### config.mk
export PLATFORM = asap7
export DESIGN_NAME = hazard_ctrl
export DESIGN_NICKNAME = d
export VERILOG_FILES = /design/src/rtl/hazard_ctrl.sv
export SDC_FILE = /design/constraint.sdc
export NUM_CORES = 1
export LEC_CHECK = 0
export BUFFER_PORTS_ARGS = -buffer_cell BUFx2_ASAP7_75t_R
export CORE_AREA = 1 1 10.9 11.1
export CORNER = WC
export DETAILED_ROUTE_END_ITERATION = 8
export DIE_AREA = 0 0 11.9 12.1
export PLACE_DENSITY = 0.73
export RECOVER_POWER = 100
export SYNTH_ARGS = -nofsm -noshare
export SYNTH_HDL_FRONTEND = slang
export SYNTH_SLANG_ARGS = --single-unit
### constraint.sdc
# times in ps, capacitances in fF
create_clock -name clock -period 1045 [get_ports clock]
set_input_delay 313.5 -clock clock [delete_from_list [all_inputs] [get_ports clock]]
set_output_delay 313.5 -clock clock [all_outputs]
set_load 2 [all_outputs]
### src/rtl/hazard_ctrl.sv
// Hazard and sequencing controller for the five-stage LEGv8 pipeline: load-use stalls,
// taken-branch flushes, memory-busy freezes, saturating event counters and a sticky error flag.
module hazard_ctrl #(
    parameter int TIMEOUT = 64,
    parameter int CNT_W   = 16
) (
    input  logic             clock,
    input  logic             reset,
    input  logic [4:0]       ifid_rn,
    input  logic [4:0]       ifid_rm,
    input  logic             ifid_uses_rm,
    input  logic             idex_memread,
    input  logic [4:0]       idex_write_reg,
    input  logic             branch_taken,
    input  logic             dmem_busy,
    output logic             pc_write,
    output logic             ifid_write,
    output logic             idex_bubble,
    output logic             ifid_flush,
    output logic             idex_flush,
    output logic             exmem_flush,
    output logic             pipe_freeze,
    output logic [1:0]       state,
    output logic [CNT_W-1:0] stall_cnt,
    output logic [CNT_W-1:0] flush_cnt,
    output logic [CNT_W-1:0] freeze_cnt,
    output logic             err
);

    localparam logic [1:0] ST_RUN    = 2'd0;
    localparam logic [1:0] ST_STALL  = 2'd1;
    localparam logic [1:0] ST_FLUSH  = 2'd2;
    localparam logic [1:0] ST_FREEZE = 2'd3;

    localparam int RUN_W = $clog2(TIMEOUT + 1);

    logic             lu;
    logic [1:0]       act;
    logic [1:0]       state_q, state_d;
    logic [CNT_W-1:0] stall_cnt_q, stall_cnt_d;
    logic [CNT_W-1:0] flush_cnt_q, flush_cnt_d;
    logic [CNT_W-1:0] freeze_cnt_q, freeze_cnt_d;
    logic [RUN_W-1:0] frz_run_q, frz_run_d;
    logic             err_q, err_d;

    // X31 is XZR: a load targeting it never produces a value to wait for.
    assign lu = idex_memread && (idex_write_reg != 5'd31) &&
                ((idex_write_reg == ifid_rn) ||
                 (ifid_uses_rm && (idex_write_reg == ifid_rm)));

    always_comb begin
        act = ST_RUN;
        if (dmem_busy)         act = ST_FREEZE;
        else if (branch_taken) act = ST_FLUSH;
        else if (lu)           act = ST_STALL;
    end

    always_comb begin
        pc_write    = 1'b1;
        ifid_write  = 1'b1;
        idex_bubble = 1'b0;
        ifid_flush  = 1'b0;
        idex_flush  = 1'b0;
        exmem_flush = 1'b0;
        pipe_freeze = 1'b0;
        if (reset) begin
            pc_write    = 1'b0;
            ifid_write  = 1'b0;
            idex_bubble = 1'b1;
            ifid_flush  = 1'b1;
            idex_flush  = 1'b1;
            exmem_flush = 1'b1;
        end else begin
            case (act)
                ST_FREEZE: begin
                    pipe_freeze = 1'b1;
                    pc_write    = 1'b0;
                    ifid_write  = 1'b0;
                end
                ST_FLUSH: begin
                    ifid_flush  = 1'b1;
                    idex_flush  = 1'b1;
                    exmem_flush = 1'b1;
                end
                ST_STALL: begin
                    pc_write    = 1'b0;
                    ifid_write  = 1'b0;
                    idex_bubble = 1'b1;
                end
                default: ;
            endcase
        end
    end

    always_comb begin
        state_d      = act;
        stall_cnt_d  = stall_cnt_q;
        flush_cnt_d  = flush_cnt_q;
        freeze_cnt_d = freeze_cnt_q;
        frz_run_d    = '0;
        err_d        = err_q;
        if ((act == ST_STALL) && (stall_cnt_q != '1))   stall_cnt_d  = stall_cnt_q + 1'b1;
        if ((act == ST_FLUSH) && (flush_cnt_q != '1))   flush_cnt_d  = flush_cnt_q + 1'b1;
        if ((act == ST_FREEZE) && (freeze_cnt_q != '1)) freeze_cnt_d = freeze_cnt_q + 1'b1;
        if (act == ST_FREEZE) begin
            // The run count holds at TIMEOUT so a very long freeze cannot wrap it.
            frz_run_d = frz_run_q;
            if (frz_run_q != RUN_W'(TIMEOUT)) frz_run_d = frz_run_q + 1'b1;
            if (frz_run_d == RUN_W'(TIMEOUT)) err_d = 1'b1;
        end
        // A bubble leaves no load in ID/EX, so a second consecutive stall is a protocol error.
        if ((act == ST_STALL) && (state_q == ST_STALL)) err_d = 1'b1;
    end

    always_ff @(posedge clock) begin
        if (reset) begin
            state_q      <= ST_RUN;
            stall_cnt_q  <= '0;
            flush_cnt_q  <= '0;
            freeze_cnt_q <= '0;
            frz_run_q    <= '0;
            err_q        <= 1'b0;
        end else begin
            state_q      <= state_d;
            stall_cnt_q  <= stall_cnt_d;
            flush_cnt_q  <= flush_cnt_d;
            freeze_cnt_q <= freeze_cnt_d;
            frz_run_q    <= frz_run_d;
            err_q        <= err_d;
        end
    end

    assign state      = state_q;
    assign stall_cnt  = stall_cnt_q;
    assign flush_cnt  = flush_cnt_q;
    assign freeze_cnt = freeze_cnt_q;
    assign err        = err_q;

endmodule

# Word-level counts from Yosys, hierarchy flattened
# Cells that the tools add are included.
dict set report word_totals {
  input_bits 21
  register_bits 58
  out_inout_bits 58
}
dict set report op_classes {
  n_mux 16
  n_eq_ne 12
  bitwise_logic 1
  reduce_logical 13
  addsub 4
}
# cell count
set op_table {}
lappend op_table {{adder 16 x 1 -> 16 bit (second input constant)} 3}
lappend op_table {{inequality test 16 bit (second input constant)} 3}
lappend op_table {{two-way mux 7 bit} 2}
lappend op_table {{two-way mux 1 bit} 12}
lappend op_table {{== test 5 bit} 2}
lappend op_table {{adder 7 x 1 -> 7 bit (second input constant)} 1}
lappend op_table {{== test 7 bit (second input constant)} 1}
lappend op_table {{logical AND 1 bit} 7}
lappend op_table {{inequality test 7 bit (second input constant)} 1}
lappend op_table {{inequality test 5 bit (second input constant)} 1}
lappend op_table {{== test 2 x 1 -> 1 bit (second input constant)} 2}
lappend op_table {{== test 2 bit (second input constant)} 2}
lappend op_table {{two-way mux 2 bit} 2}
lappend op_table {{nonzero test 2 bit} 2}
lappend op_table {{OR reduction 2 bit} 2}
lappend op_table {{AND reduction 2 bit} 1}
lappend op_table {{logical OR 1 bit} 1}
lappend op_table {{NOT 1 bit} 1}

# Logic depth before layout (Yosys ltp)
dict set report depth {
  depth_word 13
  depth_mapped 9
}

# Least setup slack after synthesis
# OpenSTA, ideal clock, no wires.
dict set report synth_path {
  kind {input to output}
  start {input ifid_rn[3]}
  end {output pc_write}
  t_arrival_ps 604.0
  required_ps 731.5
  setup_slack_ps 127.5
  path_stages 7
  cell_sequence {XOR2x2 > OR5x1 > OA21x2 > BUFx3 > OA211x2 > BUFx2 > BUFx2}
}
dict set report synth_between {
  elab_chain_cells 10
  elab_cells_between_ends 11
  classes_between {eq/ne: 3; mux: 5; reduce/logical: 3}
}
# item line_no
set synth_lines {}
lappend synth_lines {{from (decl)} 9} ;# input logic [4:0] ifid_rn,
lappend synth_lines {{== test 5 bit *} 48} ;# ((idex_write_reg == ifid_rn) ||
lappend synth_lines {{logical OR 1 bit *} 48}
lappend synth_lines {{logical AND 1 bit *} 47} ;# assign lu = idex_memread && (idex_write_reg != 5'd31) &&
lappend synth_lines {{two-way mux 1 bit *} 55} ;# else if (lu) act = ST_STALL;
lappend synth_lines {{two-way mux 2 bit *} 54} ;# else if (branch_taken) act = ST_FLUSH;
lappend synth_lines {{two-way mux 2 bit *} 53} ;# if (dmem_busy) act = ST_FREEZE;
lappend synth_lines {{== test 2 x 1 -> 1 bit / == test 2 bit (equally long branches)} --}
lappend synth_lines {{OR reduction 2 bit (no line) *} --}
lappend synth_lines {{two-way mux 1 bit * (2 in series)} --}
lappend synth_lines {{to (decl)} 16} ;# output logic pc_write,
# Every way passes the cells marked *; elsewhere a longest branch is shown, timed or not.

# Worst setup path in the final report
dict set report layout_path {
  start {input reset}
  end {output ifid_write}
}
dict set report layout_between {
  elab_chain_cells 1
}
# item line_no
set layout_lines {}
lappend layout_lines {{from (decl)} 8} ;# input logic reset,
lappend layout_lines {{two-way mux 1 bit} 66} ;# if (reset) begin
lappend layout_lines {{to (decl)} 17} ;# output logic ifid_write,
# No other way between the ends.

==> results.toml <==
[outcome]
status = "completed"

[setup_path]
cp.depth = 4
cp_max_fo = 20
cp_slowest_cell = "OA211x2"
reg2reg_depth = 6
end_kind = "primary output"
cp-endpoint = "ifid_write"
r2r_start = "flush_cnt[3]"
cp_common_cell = "BUFx2"
critPathLaunchType = "primary input"
crit_required_ps = 732
crit_family = "buffers and inverters"
cp_data_arrival_time_ps = 635
critPathBufInv = 3
crit_type = "primary input to primary output"
reg2reg_to = "flush_cnt[13]"
cp_cell_sequence = "BUFx2 -> INVx1 -> OA211x2 -> BUFx2"
critPathMaxStageDelay_ps = 109
cp-startpoint = "reset"
reg2reg_slack_ps = 548

[timing]
period_needed_ps = 949
setup_tns_ps = 0
setup_viol = 0
skew_ps = 7.27
fin_ws_ps = 96.5
rsz0062_at_grt = "no"
maxSlewHeadroom_pct = 32.8
timing.fmax_mhz = 1050
finalCritPeriodShare_pct = 90.8
holdWs_ps = 84.1
hold_viol = 0
maxSlewViolCount = 0
worst_pin_slew_ps = 215

[finish]
drive_gt1_share_pct = 38.5
instances_no_fill = 492
antenna_cells = 0
num-fill-cells = 520
areaGrowthSynthToFinish_pct = 17.1
nNetsFinal = 437

[synth]
ys_ff_latch = 58
synth-warning-count = 1
syn_area_um2 = 43.2
synthArstFlopShare_pct = 0
synthDistinctLibCells = 29
syn-num-nets = 367
synth_ff_type = "DFFHQNx1"
synth_area_leaders = "DFFHQNx1 39%, INVx1 5.9%, AND3x1 5.7%"
yosys.area.top_type = "DFFHQNx1"
yosysTopAreaCellShare_pct = 39.2
ys_seq_area_share_pct = 39.2
synth_area_per_cell_um2 = 0.125
synth_commonest_cells = "58 x DFFHQNx1, 58 x INVx1, 28 x AND3x1"
synthCells = 346

[cts]
cts.clk_slew.worst_paths_ps = 42
clock_latency_ps = 90
cts-hold-fix-buffers = 0
root_buffer = "BUFx2"
cts_sinks = 58
cts_made_buffers = 9
h-tree-depth = 3
cts_tree = "built"
postCtsSetupBuffers = 0
clockBufferDepth = 2
cts-resized-gates = 0

[die]
fp.dieArea_um2 = 144
core_area_um2 = 98.2
start_util_pct = 44.0
ios = 79
die_w_um = 11.9
die_h_um = 12.1
rows = 37

[placed_design]
io_buffers = 78
pre_cts_ws_ps = 128
gp_congestion = 0.537
dp.cells = 479
hpwlAfterDp_um = 592

[routing]
drt-initial-drc-count = 45
vias = 2995
wl_um = 749
routed_via_density = 6.09
wl_per_cell_um = 1.52
ant_nets = 0
drc = 0
first_pass_iters = 3

[power]
p_leak_nw = 674
ir_drop_uv = 641
power_density_mw_per_mm2 = 1760
power_mw = 0.0887

[min_path]
hold_start = "freeze_cnt[15]"
hold_path_class = "flop to flop"

[global_route]
first_global_vias = 2990
grtUsageTotal_pct = 6.66
grt_max_degree = 27
grt_overflow = 0
grt_first_pass_wirelength_um = 1260

[flow_run]
maxCapViolations = 0
layout by cell type, fill, tap and decap left out, drive strengths merged:
cell / instances
OR2: 18
OR4: 12
AND2: 13
AO221: 1
AO21: 10
AOI211: 1
XOR2: 11
NAND2: 16
NOR2: 10
BUF: 92
OA211: 7
INV: 58
AOI221: 1
AND4: 3
XNOR2: 12
OR5: 8
OAI21: 18
AND5: 1
OR3: 22
NOR3: 4
OA21: 7
AND3: 28
AOI21: 7
DFFHQN: 58
routing by layer:
layer | global-route usage [%] | part of all wire [%] | wire (um)
M2 | 14.0 | 39 | 295
M6 | 0 | 0 | 0
M3 | 12.3 | 45 | 338
M5 | 3.61 | 5.1 | 38
M4 | 3.10 | 10 | 78
M7 | 0 | 0 | 0
final cells by class:
| cell class | count | area, um2 | share of cell area (%) |
|---|---|---|---|
| tap | 74 | 2.16 | 4.27 |
| multi-input combinational | 210 | 22.2 | 43.8 |
| timing repair buffer | 79 | 5.76 | 11.4 |
| sequential | 58 | 16.9 | 33.4 |
| clock buffer | 13 | 1.04 | 2.05 |
| inverter | 58 | 2.54 | 5.02 |
how the worst min path moves through the flow:
stage / cells after the start / to
floorplan: 1 / freeze_cnt[15]
global placement: 1 / freeze_cnt[15]
detailed placement: 1 / freeze_cnt[15]
CTS: 1 / freeze_cnt[15]
global route: 1 / freeze_cnt[15]
finish: 1 / freeze_cnt[15]
power breakdown:
| part | internal, mW | switching [mW] | leakage [nW] |
|---|---|---|---|
| Clock | 0.0109 | 0.0167 | 14.1 |
| Sequential | 0.0519 | 0.000569 | 147 |
| Combinational | 0.00411 | 0.00388 | 513 |
| Total | 0.0669 | 0.0212 | 674 |
through the flow:
step / cell area (um2) / util (%)
finish: 50.6 / 51.5
detailed placement: 49.5 / 50.5
CTS: 50.6 / 51.5
floorplan: 43.2 / -
global placement: 49.5 / 50.5
global route: 50.6 / 51.5
flip-flops by register name, summed over array words and instances, names as in the netlist:
name	count
stall_cnt	16
state	2
frz_run_q	7
freeze_cnt	16
flush_cnt	16
err	1
cell families after synthesis:
family | count (synthesis) | share of synthesized area [%]
and+or+nand+nor | 135 | 29.2
buffers and inverters | 78 | 9.49
DFF | 58 | 39.2
AOI/OAI and AO/OA | 52 | 13.5
xor gates and xnor gates | 23 | 8.58
(Power assumes the default switching activity.)
